## config.mk

```make
export PLATFORM = ihp-sg13g2
export DESIGN_NAME = pipe_hazard_ctrl_flat
export DESIGN_NICKNAME = d
export VERILOG_FILES = /design/src/rtl/pipe_hazard_ctrl_if.sv /design/src/rtl/pipe_hazard_ctrl.sv /design/src/flat_wrapper.sv
export SDC_FILE = /design/constraint.sdc
export NUM_CORES = 1
export LEC_CHECK = 0
export ABC_AREA = 1
export BUFFER_PORTS_ARGS = -buffer_cell sg13g2_buf_2
export CORE_MARGIN = 25
export CORE_UTILIZATION = 45
export CTS_CLUSTER_SIZE = 8
export DETAILED_ROUTE_END_ITERATION = 12
export PLACE_DENSITY = 0.76
export SYNTH_ARGS = -nofsm -noshare
export SYNTH_HDL_FRONTEND = slang
export SYNTH_SLANG_ARGS = --single-unit
```

## constraint.sdc

```tcl
create_clock -name clk -period 2.3 [get_ports clk]
set_input_delay 0.46 -clock clk [delete_from_list [all_inputs] [get_ports clk]]
set_output_delay 0.46 -clock clk [all_outputs]
set_load 0.02 [all_outputs]
```

## src/rtl/pipe_hazard_ctrl_if.sv

```systemverilog
`default_nettype none
// ============================================================================
// Module : pipe_hazard_ctrl_if
// Brief  : Pipeline-observation and stall/flush control bundle for the
//          hazard controller.
// Rev    : 1.0  initial release
// ============================================================================
interface pipe_hazard_ctrl_if;
    logic [4:0]  id_rs1;
    logic [4:0]  id_rs2;
    logic        id_use_rs1;
    logic        id_use_rs2;
    logic [4:0]  ex_rd_addr;
    logic        ex_rd_we;
    logic [2:0]  ex_mem_flag;
    logic        ex_branch_taken;
    logic [2:0]  mem_mem_flag;
    logic        mem_ack;

    logic        mem_req;
    logic        stall_if;
    logic        stall_id;
    logic        stall_ex;
    logic        hold_ex_mem;
    logic        bubble_ex;
    logic        flush_id;
    logic        mem_err;
    logic [1:0]  state;
    logic [15:0] stall_cycles;

    // Pipeline side: reports stage contents, receives control enables
    modport master (
        output id_rs1, id_rs2, id_use_rs1, id_use_rs2,
        output ex_rd_addr, ex_rd_we, ex_mem_flag, ex_branch_taken,
        output mem_mem_flag, mem_ack,
        input  mem_req, stall_if, stall_id, stall_ex, hold_ex_mem,
        input  bubble_ex, flush_id, mem_err, state, stall_cycles
    );

    // Controller side
    modport slave (
        input  id_rs1, id_rs2, id_use_rs1, id_use_rs2,
        input  ex_rd_addr, ex_rd_we, ex_mem_flag, ex_branch_taken,
        input  mem_mem_flag, mem_ack,
        output mem_req, stall_if, stall_id, stall_ex, hold_ex_mem,
        output bubble_ex, flush_id, mem_err, state, stall_cycles
    );
endinterface
`default_nettype wire

```

## src/rtl/pipe_hazard_ctrl.sv

```systemverilog
`default_nettype none
// ============================================================================
// Module : pipe_hazard_ctrl
// Brief  : Stall/flush controller for a 5-stage pipeline: load-use hazards,
//          taken branches and multi-cycle data-memory accesses with timeout.
// Rev    : 1.0  initial release
// ============================================================================
module pipe_hazard_ctrl #(
    parameter logic [2:0] LD_FLAG     = 3'b001,
    parameter logic [2:0] ST_FLAG     = 3'b010,
    parameter int         MEM_TIMEOUT = 15,
    parameter int         CNT_W       = 4
) (
    input  wire               clk,
    input  wire               reset_n,
    pipe_hazard_ctrl_if.slave bus
);

    typedef enum logic [1:0] {
        S_RUN   = 2'b00,
        S_LDUSE = 2'b01,
        S_MWAIT = 2'b10,
        S_ERR   = 2'b11
    } state_t;

    localparam logic [CNT_W-1:0] C_TIMEOUT = CNT_W'(MEM_TIMEOUT);
    localparam logic [CNT_W-1:0] C_ONE     = CNT_W'(1);

    state_t           r_state;
    state_t           w_state_nxt;
    logic [CNT_W-1:0] r_wait_cnt;
    logic [CNT_W-1:0] w_wait_nxt;
    logic [15:0]      r_stall_cnt;

    logic w_mem_access;
    logic w_mem_req;
    logic w_ack;
    logic w_freeze;
    logic w_raw_haz;
    logic w_ldhaz;
    logic w_stall_if;
    logic w_stall_id;
    logic w_stall_ex;
    logic w_hold_ex_mem;
    logic w_bubble_ex;
    logic w_flush_id;

    assign w_mem_access = (bus.mem_mem_flag == LD_FLAG) || (bus.mem_mem_flag == ST_FLAG);
    // Gating with reset_n keeps every enable low while reset is held
    assign w_mem_req    = reset_n && w_mem_access && (r_state != S_ERR);
    assign w_ack        = bus.mem_ack && w_mem_access;
    assign w_freeze     = w_mem_req && !bus.mem_ack;

    assign w_raw_haz = (bus.ex_mem_flag == LD_FLAG) && bus.ex_rd_we && (bus.ex_rd_addr != 5'd0) &&
                       ((bus.id_use_rs1 && (bus.id_rs1 == bus.ex_rd_addr)) ||
                        (bus.id_use_rs2 && (bus.id_rs2 == bus.ex_rd_addr)));
    assign w_ldhaz   = (r_state == S_RUN) && w_raw_haz;

    // Output decode, priority ERR > freeze > branch > load-use
    always_comb begin
        w_stall_if    = 1'b0;
        w_stall_id    = 1'b0;
        w_stall_ex    = 1'b0;
        w_hold_ex_mem = 1'b0;
        w_bubble_ex   = 1'b0;
        w_flush_id    = 1'b0;
        if (reset_n) begin
            if ((r_state == S_ERR) || w_freeze) begin
                w_stall_if    = 1'b1;
                w_stall_id    = 1'b1;
                w_stall_ex    = 1'b1;
                w_hold_ex_mem = 1'b1;
            end else if (bus.ex_branch_taken) begin
                w_flush_id  = 1'b1;
                w_bubble_ex = 1'b1;
            end else if (w_ldhaz) begin
                w_stall_if  = 1'b1;
                w_stall_id  = 1'b1;
                w_bubble_ex = 1'b1;
            end
        end
    end

    // A load-use hazard hidden behind a taken branch is dropped: the flush
    // already removes the dependent instruction, so LDUSE is not entered.
    always_comb begin
        w_state_nxt = r_state;
        w_wait_nxt  = r_wait_cnt;
        case (r_state)
            S_RUN: begin
                if (w_freeze) begin
                    w_state_nxt = S_MWAIT;
                    w_wait_nxt  = C_ONE;
                end else if (w_ldhaz && !bus.ex_branch_taken) begin
                    w_state_nxt = S_LDUSE;
                end
            end
            S_LDUSE: begin
                if (w_freeze) begin
                    w_state_nxt = S_MWAIT;
                    w_wait_nxt  = C_ONE;
                end else begin
                    w_state_nxt = S_RUN;
                end
            end
            S_MWAIT: begin
                if (w_ack) begin
                    w_state_nxt = S_RUN;
                    w_wait_nxt  = '0;
                end else if (r_wait_cnt == C_TIMEOUT) begin
                    w_state_nxt = S_ERR;
                end else begin
                    w_wait_nxt = r_wait_cnt + C_ONE;
                end
            end
            default: begin
                w_state_nxt = S_ERR;
            end
        endcase
    end

    always_ff @(posedge clk or negedge reset_n) begin
        if (!reset_n) begin
            r_state     <= S_RUN;
            r_wait_cnt  <= '0;
            r_stall_cnt <= 16'd0;
        end else begin
            r_state    <= w_state_nxt;
            r_wait_cnt <= w_wait_nxt;
            if (w_stall_if && (r_stall_cnt != 16'hFFFF)) begin
                r_stall_cnt <= r_stall_cnt + 16'd1;
            end
        end
    end

    assign bus.mem_req      = w_mem_req;
    assign bus.stall_if     = w_stall_if;
    assign bus.stall_id     = w_stall_id;
    assign bus.stall_ex     = w_stall_ex;
    assign bus.hold_ex_mem  = w_hold_ex_mem;
    assign bus.bubble_ex    = w_bubble_ex;
    assign bus.flush_id     = w_flush_id;
    assign bus.mem_err      = (r_state == S_ERR);
    assign bus.state        = r_state;
    assign bus.stall_cycles = r_stall_cnt;

endmodule
`default_nettype wire

```

## src/flat_wrapper.sv

```systemverilog
// flat-port wrapper written by rule: the top's interface ports become plain ports
module pipe_hazard_ctrl_flat 
#(
    parameter logic [2:0] LD_FLAG     = 3'b001,
    parameter logic [2:0] ST_FLAG     = 3'b010,
    parameter int         MEM_TIMEOUT = 15,
    parameter int         CNT_W       = 4
)
  (clk, reset_n, bus_id_rs1, bus_id_rs2, bus_id_use_rs1, bus_id_use_rs2, bus_ex_rd_addr, bus_ex_rd_we, bus_ex_mem_flag, bus_ex_branch_taken, bus_mem_mem_flag, bus_mem_ack, bus_mem_req, bus_stall_if, bus_stall_id, bus_stall_ex, bus_hold_ex_mem, bus_bubble_ex, bus_flush_id, bus_mem_err, bus_state, bus_stall_cycles);
  pipe_hazard_ctrl_if bus_i ();
  input  wire clk;
  input  wire reset_n;
  input wire logic [$bits(bus_i.id_rs1)-1:0] bus_id_rs1;
  input wire logic [$bits(bus_i.id_rs2)-1:0] bus_id_rs2;
  input wire logic [$bits(bus_i.id_use_rs1)-1:0] bus_id_use_rs1;
  input wire logic [$bits(bus_i.id_use_rs2)-1:0] bus_id_use_rs2;
  input wire logic [$bits(bus_i.ex_rd_addr)-1:0] bus_ex_rd_addr;
  input wire logic [$bits(bus_i.ex_rd_we)-1:0] bus_ex_rd_we;
  input wire logic [$bits(bus_i.ex_mem_flag)-1:0] bus_ex_mem_flag;
  input wire logic [$bits(bus_i.ex_branch_taken)-1:0] bus_ex_branch_taken;
  input wire logic [$bits(bus_i.mem_mem_flag)-1:0] bus_mem_mem_flag;
  input wire logic [$bits(bus_i.mem_ack)-1:0] bus_mem_ack;
  output wire logic [$bits(bus_i.mem_req)-1:0] bus_mem_req;
  output wire logic [$bits(bus_i.stall_if)-1:0] bus_stall_if;
  output wire logic [$bits(bus_i.stall_id)-1:0] bus_stall_id;
  output wire logic [$bits(bus_i.stall_ex)-1:0] bus_stall_ex;
  output wire logic [$bits(bus_i.hold_ex_mem)-1:0] bus_hold_ex_mem;
  output wire logic [$bits(bus_i.bubble_ex)-1:0] bus_bubble_ex;
  output wire logic [$bits(bus_i.flush_id)-1:0] bus_flush_id;
  output wire logic [$bits(bus_i.mem_err)-1:0] bus_mem_err;
  output wire logic [$bits(bus_i.state)-1:0] bus_state;
  output wire logic [$bits(bus_i.stall_cycles)-1:0] bus_stall_cycles;
  assign bus_i.id_rs1 = bus_id_rs1;
  assign bus_i.id_rs2 = bus_id_rs2;
  assign bus_i.id_use_rs1 = bus_id_use_rs1;
  assign bus_i.id_use_rs2 = bus_id_use_rs2;
  assign bus_i.ex_rd_addr = bus_ex_rd_addr;
  assign bus_i.ex_rd_we = bus_ex_rd_we;
  assign bus_i.ex_mem_flag = bus_ex_mem_flag;
  assign bus_i.ex_branch_taken = bus_ex_branch_taken;
  assign bus_i.mem_mem_flag = bus_mem_mem_flag;
  assign bus_i.mem_ack = bus_mem_ack;
  assign bus_mem_req = bus_i.mem_req;
  assign bus_stall_if = bus_i.stall_if;
  assign bus_stall_id = bus_i.stall_id;
  assign bus_stall_ex = bus_i.stall_ex;
  assign bus_hold_ex_mem = bus_i.hold_ex_mem;
  assign bus_bubble_ex = bus_i.bubble_ex;
  assign bus_flush_id = bus_i.flush_id;
  assign bus_mem_err = bus_i.mem_err;
  assign bus_state = bus_i.state;
  assign bus_stall_cycles = bus_i.stall_cycles;
  pipe_hazard_ctrl #(.LD_FLAG(LD_FLAG), .ST_FLAG(ST_FLAG), .MEM_TIMEOUT(MEM_TIMEOUT), .CNT_W(CNT_W)) u_core (.clk(clk), .reset_n(reset_n), .bus(bus_i));
endmodule
```

## After elaboration in Yosys (flattened, before gate mapping)

Cells that the tools add are included.

- Output and inout bits: 26
- Register bits: 22

- $add $sub $neg: 2
- Reductions and logical operators: 23
- Equality and inequality tests: 15
- Mux-type cells: 22

Operator list:

| kind | count |
|---|---|
| $add A16 B1 Y16 const B | 1 |
| $ne A16 B16 Y1 const B | 1 |
| $logic_and A1 B1 Y1 | 12 |
| $mux W1 | 12 |
| $mux W4 | 3 |
| $eq A5 B5 Y1 | 2 |
| $mux W2 | 5 |
| $pmux W4 S2 | 1 |
| $eq A3 B1 Y1 const B | 2 |
| $ne A3 B2 Y1 const B | 2 |
| $pmux W2 S3 | 1 |
| $reduce_bool A5 Y1 | 1 |
| $add A4 B1 Y4 const B | 1 |
| $eq A2 B2 Y1 const B | 2 |
| $eq A4 B4 Y1 const B | 1 |
| $eq A3 B2 Y1 const B | 1 |
| $logic_or A1 B1 Y1 | 3 |
| $ne A3 B1 Y1 const B | 1 |
| $reduce_and A3 Y1 | 1 |
| $eq A2 B1 Y1 const B | 1 |
| $logic_not A1 Y1 | 2 |
| $logic_not A2 Y1 | 1 |
| $ne A2 B1 Y1 const B | 1 |
| $ne A2 B2 Y1 const B | 1 |
| other kinds (3) | 3 |

## Longest topological paths before layout

Gate-level depths: netlist (run 1).

- Depth in word-level cells: 10
- Gate-level depth with buffers: 13

## Worst setup path after synthesis (run 1)

No wires, ideal clock.

- Path kind: input port to output port
- Start point: input bus_mem_mem_flag[1]
- End point: output bus_stall_if
- Data arrival time: 1,688 ps
- Required time: 1,840 ps
- Stages: 11
- Slack: 152 ps
- Path through: nor2_1 > or2_1 > a21oi_1 > inv_1 > nor3_1 > nand2_1 > nand2_1 > inv_1 > a21oi_2 > buf_2 > buf_1

- Longest elaborated chain between the ends: 8

Ends and longest elaborated chain:

| what | line | RTL |
|---|---|---|
| start, declared | flat_wrapper.sv:21 | `input wire logic [$bits(bus_i.mem_mem_flag)-1:0] bus_mem_mem_flag;` |
| $eq A3 B1 Y1 or $eq A3 B2 Y1 (tied branches) | pipe_hazard_ctrl.sv:48 | `assign w_mem_access = (bus.mem_mem_flag == LD_FLAG) \|\| (bus.mem_mem_flag == ST_FLAG);` |
| $logic_or A1 B1 Y1 * | pipe_hazard_ctrl.sv:48 |  |
| $logic_and A1 B1 Y1 * (2 in a row) | pipe_hazard_ctrl.sv:50 | `assign w_mem_req = reset_n && w_mem_access && (r_state != S_ERR);` |
| named net bus_mem_req | flat_wrapper.sv:23 | `output wire logic [$bits(bus_i.mem_req)-1:0] bus_mem_req;` |
| $logic_and A1 B1 Y1 * | pipe_hazard_ctrl.sv:52 | `assign w_freeze = w_mem_req && !bus.mem_ack;` |
| $logic_or A1 B1 Y1 * | pipe_hazard_ctrl.sv:68 | `if ((r_state == S_ERR) \|\| w_freeze) begin` |
| $mux W1 * (2 in a row) | -- |  |
| end, declared | flat_wrapper.sv:24 | `output wire logic [$bits(bus_i.stall_if)-1:0] bus_stall_if;` |

The timed path passes the listed nets; every way through them passes the cells marked *.

## Worst setup path after layout (run 1)

- Start point: register u_core.r_stall_cnt[0], in the netlist u_core.bus.stall_cycles[0]
- End point: register u_core.r_stall_cnt[0], in the netlist u_core.bus.stall_cycles[0]

- Longest elaborated chain between the ends: 2

Ends and longest elaborated chain:

| what | line | RTL |
|---|---|---|
| start, declared | pipe_hazard_ctrl.sv:33 | `logic [15:0] r_stall_cnt;` |
| start signal, assigned | pipe_hazard_ctrl.sv:131 | `r_stall_cnt <= r_stall_cnt + 16'd1;` |
| branches (longest 2 deep; another with $add A16 B1 Y16) | -- |  |

Several ways; the timed one is not identified.
A chain may end at the register's enable or synchronous reset.

==> flow_metrics.py, run 1 <==
metrics = {
    "drt": {
        "via_count": 1431,
        "viasPerCell": 5.53,
        "dr.pass1.iters": 4,
        "drcViolationCount": 0,
        "routed_wl_um": 5620,
        "postRouteAntennaNets": 0,
        "drt_iter0_drc": 42,
        "wl_per_cell_um": 21.7,
    },
    "worst_hold_path": {
        "hold_path.class": "flip-flop to flip-flop",
    },
    "placement": {
        "pre_cts_slack_ps": 338,
        "dpl.cell_count": 252,
        "dpl-instance-area_um2": 3100,
        "place_congestion": 0.497,
        "io_buffer_count": 53,
        "hpwl_um": 4690,
    },
    "grt": {
        "grt_pass1_wl_um": 8930,
        "grt.overflow.total": 0,
        "first_global_vias": 1468,
        "grtUsageTotal_pct": 4.98,
        "grt_max_degree": 9,
        "antenna_found_initial": 0,
    },
    "sta": {
        "timing.fmax_mhz": 505,
        "fin_crit_ps": 1980,
        "fin_crit_sh_pct": 86.1,
        "grt_setup_unrepaired": "false",
        "final-setup-viol-count": 0,
        "drv_fanout": 0,
        "worst_slack_ps": 319,
        "hold_violations": 0,
        "maxSlewHeadroom_pct": 90.8,
        "skew_ps": 3.74,
        "final_max_slew_viol_count": 0,
        "hold_ws_ps": 301,
        "worst_pin_slew_ps": 231,
        "tns_ps": 0,
    },
    "layout": {
        "drive_gt1_share_pct": 24.7,
        "fin_cells": 259,
        "n_antenna_cell": 0,
        "fill_cells": 320,
        "fin_nets": 287,
        "multi_input_area_um2": 1330,
        "seq_area_um2": 1080,
        "design_area_um2": 3190,
        "utilization_pct": 58.9,
        "area_growth_pct": 22.5,
    },
    "die": {
        "fp-row-count": 19,
        "pin_count": 54,
        "die_w_um": 126,
        "core_um2": 5410,
        "die_area_um2": 15900,
        "start_util_pct": 48.1,
        "taps": 0,
        "die_y_um": 126,
    },
    "clock_tree": {
        "clkSinkCount": 22,
        "clkTransAtPathRegs_ps": 40,
        "tritoncts": "built",
        "cts_setup_buffers": 0,
        "clockRootBuffer": "buf_4",
        "cts-buffers-inserted": 5,
        "cts.repair.resized": 0,
        "ctsHoldBuffers": 0,
        "clock_tree.buffer_depth": 2,
        "insertion_delay_ps": 190,
        "htree_num_levels": 2,
    },
    "worst_setup_path": {
        "path_buf_inv": 1,
        "start_kind": "flip-flop",
        "crit_chain": "nand2_2 -> nor3_2 -> nand4_1 -> nor3_2 -> nand3_1 -> nor2b_1 -> nand4_1 -> nand2_1 -> buf_1 -> nand3_1 -> nand2_1",
        "worstPathRequired_ps": 2370,
        "critPathKind": "flip-flop to flip-flop",
        "worstPathMaxFanout": 8,
        "worstPathArrival_ps": 2050,
        "worstSetupEndpointType": "flip-flop",
        "crit_family": "simple AND/OR/NAND/NOR gates",
        "slowest_delay_ps": 240,
        "crit_slowest_cell": "dfrbpq_1",
    },
    "logic_synthesis": {
        "ys_ff_latch": 22,
        "ys_top_cells_by_area": "dfrbpq_1 41%, nand3_1 13%, nand2_1 8.1%",
        "synthCells": 195,
        "syn_avg_cell_area_um2": 13.3,
        "yosysWarningCount": 1,
        "syn_nets": 223,
        "synthMostInstantiatedCell": "nand3_1",
        "syn_area_um2": 2600,
        "synth_cell_types": 25,
        "ys_top_cells_by_count": "36 x nand3_1, 29 x nand2_1, 26 x inv_1",
        "synth-main-ff-cell": "dfrbpq_1",
        "yosysTopAreaCellShare_pct": 41.4,
        "yosysSeqAreaShare_pct": 41.4,
        "post-synth-top-area-cell": "dfrbpq_1",
    },
    "pwr": {
        "pwr-share-seq_pct": 54.9,
        "power_density_nw_per_um2": 392,
        "swShare_pct": 30.2,
        "p_total_mw": 1.25,
        "clkPwrFrac_pct": 13.0,
        "peakVddDrop_v": 0.00717,
        "p_switching_uw": 377,
        "p_int_uw": 871,
        "power_frac_comb_pct": 32.0,
        "p_leak_nw": 150,
    },
    "flow_run": {
        "max_cap_violations": 0,
    },
    "status": {
        "status": "finished, final reports clean",
    },
}
## cells in the final DEF (no fill, tap or decap)
cell,Yosys,routed
buf_1,3,9
a221oi_1,2,2
o21ai_1,8,8
and2_1,1,1
nor4_1,1,1
nand2_1,29,29
a22oi_1,2,2
nand3_1,36,36
a21oi_2,1,1
and4_1,1,1
nor2b_1,6,6
nor3_2,3,3
nand2_2,1,1
dfrbpq_1,22,22
xnor2_1,5,5
nand4_1,5,5
nor3_1,4,4
or2_1,1,1
nor2_1,18,18
mux2_1,1,1
xor2_1,7,7
a21oi_1,9,9
buf_2,2,54
inv_1,26,28
buf_4,1,5
## worst min-delay path, stage by stage, from the launching register on
cell	delay, ps
dfrbpq_1	190
a21oi_1	50
nor2_1	30
## kinds of logic after synthesis
family / synth area share, %
DFF: 41.4
xor gates and xnor gates: 6.69
AOI/OAI and AO/OA: 8.44
buffers and inverters: 7.53
muxes: 0.697
and+or+nand+nor: 35.2
## metal layers
| layer | GRT usage (%) | vias to the layer above | wire length [um] |
|---|---|---|---|
| Metal5 | 0 | - | 0 |
| Metal4 | 0 | 0 | 31 |
| Metal3 | 7.39 | 8 | 2260 |
| Metal2 | 13.2 | 630 | 3330 |
| Metal1 | - | 793 | - |
## cell type report
type                    count  area share, %
clock buffers               5           2.28
clock inverters             2          0.342
inverters                  26           4.44
multi-input cells         141           41.7
flip-flops and latches     22           33.8
repair buffers             63           17.4
## worst paths after layout
path,start,end,slack (ps),depth (start not counted)
worst max-delay path,u_core.bus.stall_cycles[0],u_core.bus.stall_cycles[0],320,11
worst min-delay path,u_core.r_wait_cnt[1],u_core.r_wait_cnt[1],300,2
worst max register to register,u_core.bus.stall_cycles[0],u_core.bus.stall_cycles[0],320,11
worst min register to register,u_core.r_wait_cnt[1],u_core.r_wait_cnt[1],300,2
max in group asynchronous,reset_n,u_core.bus.stall_cycles[11],1350,3
min in group asynchronous,reset_n,u_core.bus.stall_cycles[4],470,1
## registers in the layout, indices dropped and copies added (netlist names)
signal,cells
u_core.bus.stall_cycles,16
u_core.bus.state,2
u_core.r_wait_cnt,4
## power groups by stage
| stage | clock [mW] | combinational (mW) | sequential, mW |
|---|---|---|---|
| floorplan | 0 | 0.237 | 0.709 |
| global placement | 0 | 0.399 | 0.688 |
| detailed placement | 0 | 0.403 | 0.694 |
| CTS | 0.170 | 0.404 | 0.687 |
| global route | 0.185 | 0.446 | 0.694 |
| finish | 0.163 | 0.400 | 0.686 |
Power figures use the tool's default switching activity.
==> inputs of run 2 (changes only) <==
==> constraint.sdc (replaced) <==
create_clock -name clk -period 2.2 [get_ports clk]
set_input_delay 0.44 -clock clk [delete_from_list [all_inputs] [get_ports clk]]
set_output_delay 0.44 -clock clk [all_outputs]
set_load 0.02 [all_outputs]
==> flow_metrics.py, run 2 (synthesis gave the netlist of run 1 again) <==
metrics = {
    "status": {
        "status": "finished, final reports clean",
    },
    "clock_tree": {
        "ctsHoldBuffers": 0,
        "clockRootBuffer": "buf_4",
        "cts-buffers-inserted": 5,
        "clkTransAtPathRegs_ps": 40,
        "cts_setup_buffers": 0,
        "cts.repair.resized": 0,
        "insertion_delay_ps": 190,
        "tritoncts": "built",
        "htree_num_levels": 2,
        "clock_tree.buffer_depth": 2,
        "clkSinkCount": 22,
    },
    "worst_setup_path": {
        "crit_family": "simple AND/OR/NAND/NOR gates",
        "reg2reg_depth": 11,
        "worstSetupEndpointType": "flip-flop",
        "start_kind": "flip-flop",
        "worstPathArrival_ps": 1950,
        "crit_chain": "nand2_2 -> nor3_2 -> nand4_1 -> nor3_2 -> nand3_1 -> nor2b_1 -> nand4_1 -> nand2_1 -> buf_2 -> nand3_1 -> nand2_1",
        "worstPathRequired_ps": 2270,
        "cp.depth": 11,
        "worstPathMaxFanout": 8,
        "reg2reg_slack_ps": 330,
        "path_buf_inv": 1,
        "critPathKind": "flip-flop to flip-flop",
        "slowest_delay_ps": 240,
        "crit_slowest_cell": "dfrbpq_1",
    },
    "grt": {
        "grt.overflow.total": 0,
        "grt_pass1_wl_um": 8170,
        "first_global_vias": 1388,
        "antenna_found_initial": 0,
        "grt_max_degree": 9,
        "grtUsageTotal_pct": 4.69,
    },
    "pwr": {
        "peakVddDrop_v": 0.00385,
        "power_density_nw_per_um2": 405,
        "power_frac_comb_pct": 31.8,
        "swShare_pct": 29.5,
        "p_switching_uw": 381,
        "p_leak_nw": 152,
        "clkPwrFrac_pct": 13.0,
        "pwr-share-seq_pct": 55.2,
        "p_total_mw": 1.29,
        "p_int_uw": 912,
    },
    "die": {
        "die_y_um": 126,
        "taps": 0,
        "die_area_um2": 15900,
        "die_w_um": 126,
        "start_util_pct": 48.1,
        "core_um2": 5410,
        "pin_count": 54,
        "fp-row-count": 19,
    },
    "sta": {
        "drv_fanout": 0,
        "skew_ps": 3.38,
        "worst_pin_slew_ps": 223,
        "tns_ps": 0,
        "final_max_slew_viol_count": 0,
        "hold_violations": 0,
        "timing.fmax_mhz": 534,
        "maxSlewHeadroom_pct": 91.1,
        "grt_setup_unrepaired": "false",
        "fin_crit_sh_pct": 85.2,
        "final-setup-viol-count": 0,
        "fin_crit_ps": 1870,
    },
    "layout": {
        "fin_nets": 288,
        "largest_reg_flops": 16,
        "utilization_pct": 59.0,
        "layout_commonest_cell": "buf_2",
        "area_growth_pct": 22.7,
        "drive_gt1_share_pct": 24.6,
        "final_cell_mix": "54 x buf_2, 36 x nand3_1, 29 x nand2_1, 28 x inv_1, 22 x dfrbpq_1",
        "n_antenna_cell": 0,
    },
    "placement": {
        "io_buffer_count": 53,
        "hpwl_um": 4570,
        "place_congestion": 0.504,
    },
    "drt": {
        "via_count": 1384,
        "routed_wl_um": 5400,
        "dr.pass1.iters": 4,
        "wl_per_cell_um": 20.8,
        "drt_iter0_drc": 31,
        "drcViolationCount": 0,
        "postRouteAntennaNets": 0,
        "viasPerCell": 5.32,
    },
    "worst_hold_path": {
        "worstHoldPathCells": 2,
        "hold_path.class": "flip-flop to flip-flop",
    },
    "flow_run": {
        "max_cap_violations": 0,
    },
}
[run 2: power groups by stage]
stage          registers (mW)  clock network (mW)  logic [mW]
5_1_grt                 0.722               0.190       0.463
2_1_floorplan           0.741                   0       0.248
6_report                0.714               0.168       0.412
3_3_place_gp            0.719                   0       0.419
4_1_cts                 0.716               0.173       0.419
3_5_place_dp            0.722                   0       0.416
[run 2: layout make-up]
type | instances | area (um2)
fill | 318 | 2220
clock inverter | 2 | 10.9
multi-input combinational | 141 | 1330
clock buffer | 5 | 72.6
sequential | 22 | 1080
timing repair buffer | 64 | 562
inverter | 26 | 142
[run 2: worst min-delay path, stage by stage (launching register included)]
cell,delay (ps)
dfrbpq_1,190
a21oi_1,50
nor2_1,30
[run 2: through the flow]
stage                     hold WS [ps]  cells  setup WS [ps]  cell area (um2)
after floorplan                    272    195           91.9             2600
after global placement             285    253            322             3110
after detailed placement           289    253            325             3110
after CTS                          302    260            322             3190
after global routing               325    260            130             3190
final                              302    260            326             3190
[run 2: path summary, 6_finish.rpt]
kind                                       startpoint                          to
hold reg to reg                  u_core.r_wait_cnt[1]        u_core.r_wait_cnt[1]
setup / recovery           u_core.bus.stall_cycles[0]  u_core.bus.stall_cycles[0]
setup reg to reg           u_core.bus.stall_cycles[0]  u_core.bus.stall_cycles[0]
hold / removal                   u_core.r_wait_cnt[1]        u_core.r_wait_cnt[1]
min in group asynchronous                     reset_n  u_core.bus.stall_cycles[5]
max in group asynchronous                     reset_n        u_core.r_wait_cnt[2]
[run 2: metal layers]
metal   track usage [%]  wire length [um]  vias up
Metal5                0                 0        -
Metal2             12.2              3190      584
Metal1                -                 -      796
Metal4                0                10        0
Metal3             7.10              2190        4
==> inputs of run 3 (changes only) <==
--- a/config.mk
+++ b/config.mk
@@ -7,7 +7,7 @@
 export LEC_CHECK = 0
 export ABC_AREA = 1
 export BUFFER_PORTS_ARGS = -buffer_cell sg13g2_buf_2
-export CORE_MARGIN = 25
+export CORE_MARGIN = 24
 export CORE_UTILIZATION = 45
 export CTS_CLUSTER_SIZE = 8
 export DETAILED_ROUTE_END_ITERATION = 12
==> constraint.sdc (replaced) <==
create_clock -name clk -period 2.2 [get_ports clk]
set_input_delay 0.44 -clock clk [delete_from_list [all_inputs] [get_ports clk]]
set_output_delay 0.44 -clock clk [all_outputs]
set_load 0.01 [all_outputs]
==> flow_metrics.py, run 3 (synthesis gave the netlist of run 1 again) <==
metrics = {
    "status": {
        "status": "finished, final reports clean",
    },
    "clock_tree": {
        "cts-buffers-inserted": 5,
        "clkTransAtPathRegs_ps": 40,
        "clockRootBuffer": "buf_4",
        "htree_num_levels": 2,
        "clkSinkCount": 22,
        "clock_tree.buffer_depth": 2,
        "insertion_delay_ps": 190,
        "ctsHoldBuffers": 0,
        "tritoncts": "built",
    },
    "grt": {
        "grt_max_degree": 9,
        "grt.overflow.total": 0,
        "grt_pass1_wl_um": 9380,
        "first_global_vias": 1462,
        "antenna_found_initial": 0,
        "grtUsageTotal_pct": 5.37,
    },
    "die": {
        "fp-row-count": 19,
        "start_util_pct": 47.8,
        "taps": 0,
        "die_area_um2": 15400,
        "pin_count": 54,
        "die_w_um": 124,
        "die_y_um": 124,
        "core_um2": 5450,
    },
    "drt": {
        "metal4_length_um": 102,
        "viasPerCell": 5.61,
        "metal3_length_um": 2140,
        "drcViolationCount": 0,
        "drt_iter0_drc": 109,
        "wl_metal2_um": 3730,
        "via_count": 1476,
        "dr.pass1.iters": 6,
        "wl_per_cell_um": 22.7,
        "routed_wl_um": 5980,
        "postRouteAntennaNets": 0,
    },
    "flow_run": {
        "max_cap_violations": 0,
    },
    "layout": {
        "layout_commonest_cell": "buf_2",
        "fin_nets": 291,
        "drive_gt1_share_pct": 24.7,
        "fill_cells": 319,
        "n_antenna_cell": 0,
        "design_area_um2": 3220,
        "area_growth_pct": 23.6,
        "final_cell_mix": "55 x buf_2, 36 x nand3_1, 29 x nand2_1, 28 x inv_1, 22 x dfrbpq_1",
        "utilization_pct": 59.1,
        "largest_reg_flops": 16,
    },
    "worst_setup_path": {
        "worstPathRequired_ps": 2280,
        "worstSetupEndpointType": "flip-flop",
        "slowest_delay_ps": 240,
        "crit_chain": "nand2_2 -> nor3_2 -> nand4_1 -> buf_2 -> nor3_2 -> nand3_1 -> nor2b_1 -> nand4_1 -> nand2_1 -> buf_2 -> nand3_1 -> nand2_1",
        "start_kind": "flip-flop",
        "critPathKind": "flip-flop to flip-flop",
        "crit_slowest_cell": "dfrbpq_1",
        "worstPathArrival_ps": 2010,
        "worstPathMaxFanout": 8,
    },
    "sta": {
        "maxSlewHeadroom_pct": 91.4,
        "hold_ws_ps": 303,
        "final-setup-viol-count": 0,
        "fin_crit_ps": 1930,
        "fin_crit_sh_pct": 87.7,
        "drv_fanout": 0,
        "final_max_slew_viol_count": 0,
        "grt_setup_unrepaired": "false",
        "skew_ps": 2.71,
        "worst_pin_slew_ps": 216,
        "hold_violations": 0,
        "tns_ps": 0,
        "timing.fmax_mhz": 518,
    },
    "placement": {
        "hpwl_um": 4960,
        "place_congestion": 0.500,
        "dpl-instance-area_um2": 3120,
        "io_buffer_count": 53,
    },
    "worst_hold_path": {
        "hold_path.class": "flip-flop to flip-flop",
    },
    "pwr": {
        "p_total_mw": 1.29,
        "peakVddDrop_v": 0.00158,
        "power_density_nw_per_um2": 400,
        "p_leak_nw": 151,
    },
}
-- run 3: what timing repair did --
action / in CTS / in global routing
gates resized for setup: 0 / 0
endpoints found under the hold margin: 0 / 0
endpoints found under the setup margin: 0 / 8
setup buffers: 0 / 2
-- run 3: stage by stage --
step / worst slack, ps / std cells
CTS: 211 / 261
global route: 47.3 / 263
detailed placement: 220 / 254
finish: 270 / 263
floorplan: 266 / 195
global placement: 292 / 254
-- run 3: cell type report --
class / count / area (um2) / area share [%]
clock buffer: 5 / 72.6 / 2.26
clock inverter: 2 / 10.9 / 0.338
inverter: 26 / 142 / 4.40
multi-input combinational: 141 / 1330 / 41.3
sequential: 22 / 1080 / 33.5
timing repair buffer: 67 / 586 / 18.2
-- run 3: final timing paths --
kind | end | slack, ps | from | cells after the start
worst max-delay path | u_core.bus.stall_cycles[3] | 270 | u_core.bus.stall_cycles[0] | 12
worst min-delay path | u_core.r_wait_cnt[3] | 300 | u_core.r_wait_cnt[3] | 2
worst max register to register | u_core.bus.stall_cycles[3] | 270 | u_core.bus.stall_cycles[0] | 12
worst min register to register | u_core.r_wait_cnt[3] | 300 | u_core.r_wait_cnt[3] | 2
max in group asynchronous | u_core.bus.stall_cycles[1] | 1260 | reset_n | 3
min in group asynchronous | u_core.bus.stall_cycles[9] | 480 | reset_n | 1
-- run 3: worst max-delay path: cells and delay by family, from the launching register on --
kind | cells | cell delay (ps)
buf+inv | 2 | 280
flops | 1 | 240
simple gates | 10 | 1310
-- run 3: per-layer routing --
metal   up-vias  track usage [%]  share of wire [%]
Metal5        -                0                  0
Metal4        0                0                1.7
Metal3       34             7.25                 36
Metal2      643             15.2                 62
Metal1      799                -                  -
-- run 3: power breakdown --
part	internal, mW	switching [mW]	total [mW]
combinational	0.165	0.228	0.393
clock	0.0865	0.0897	0.176
sequential	0.661	0.0558	0.717
total	0.913	0.373	1.29
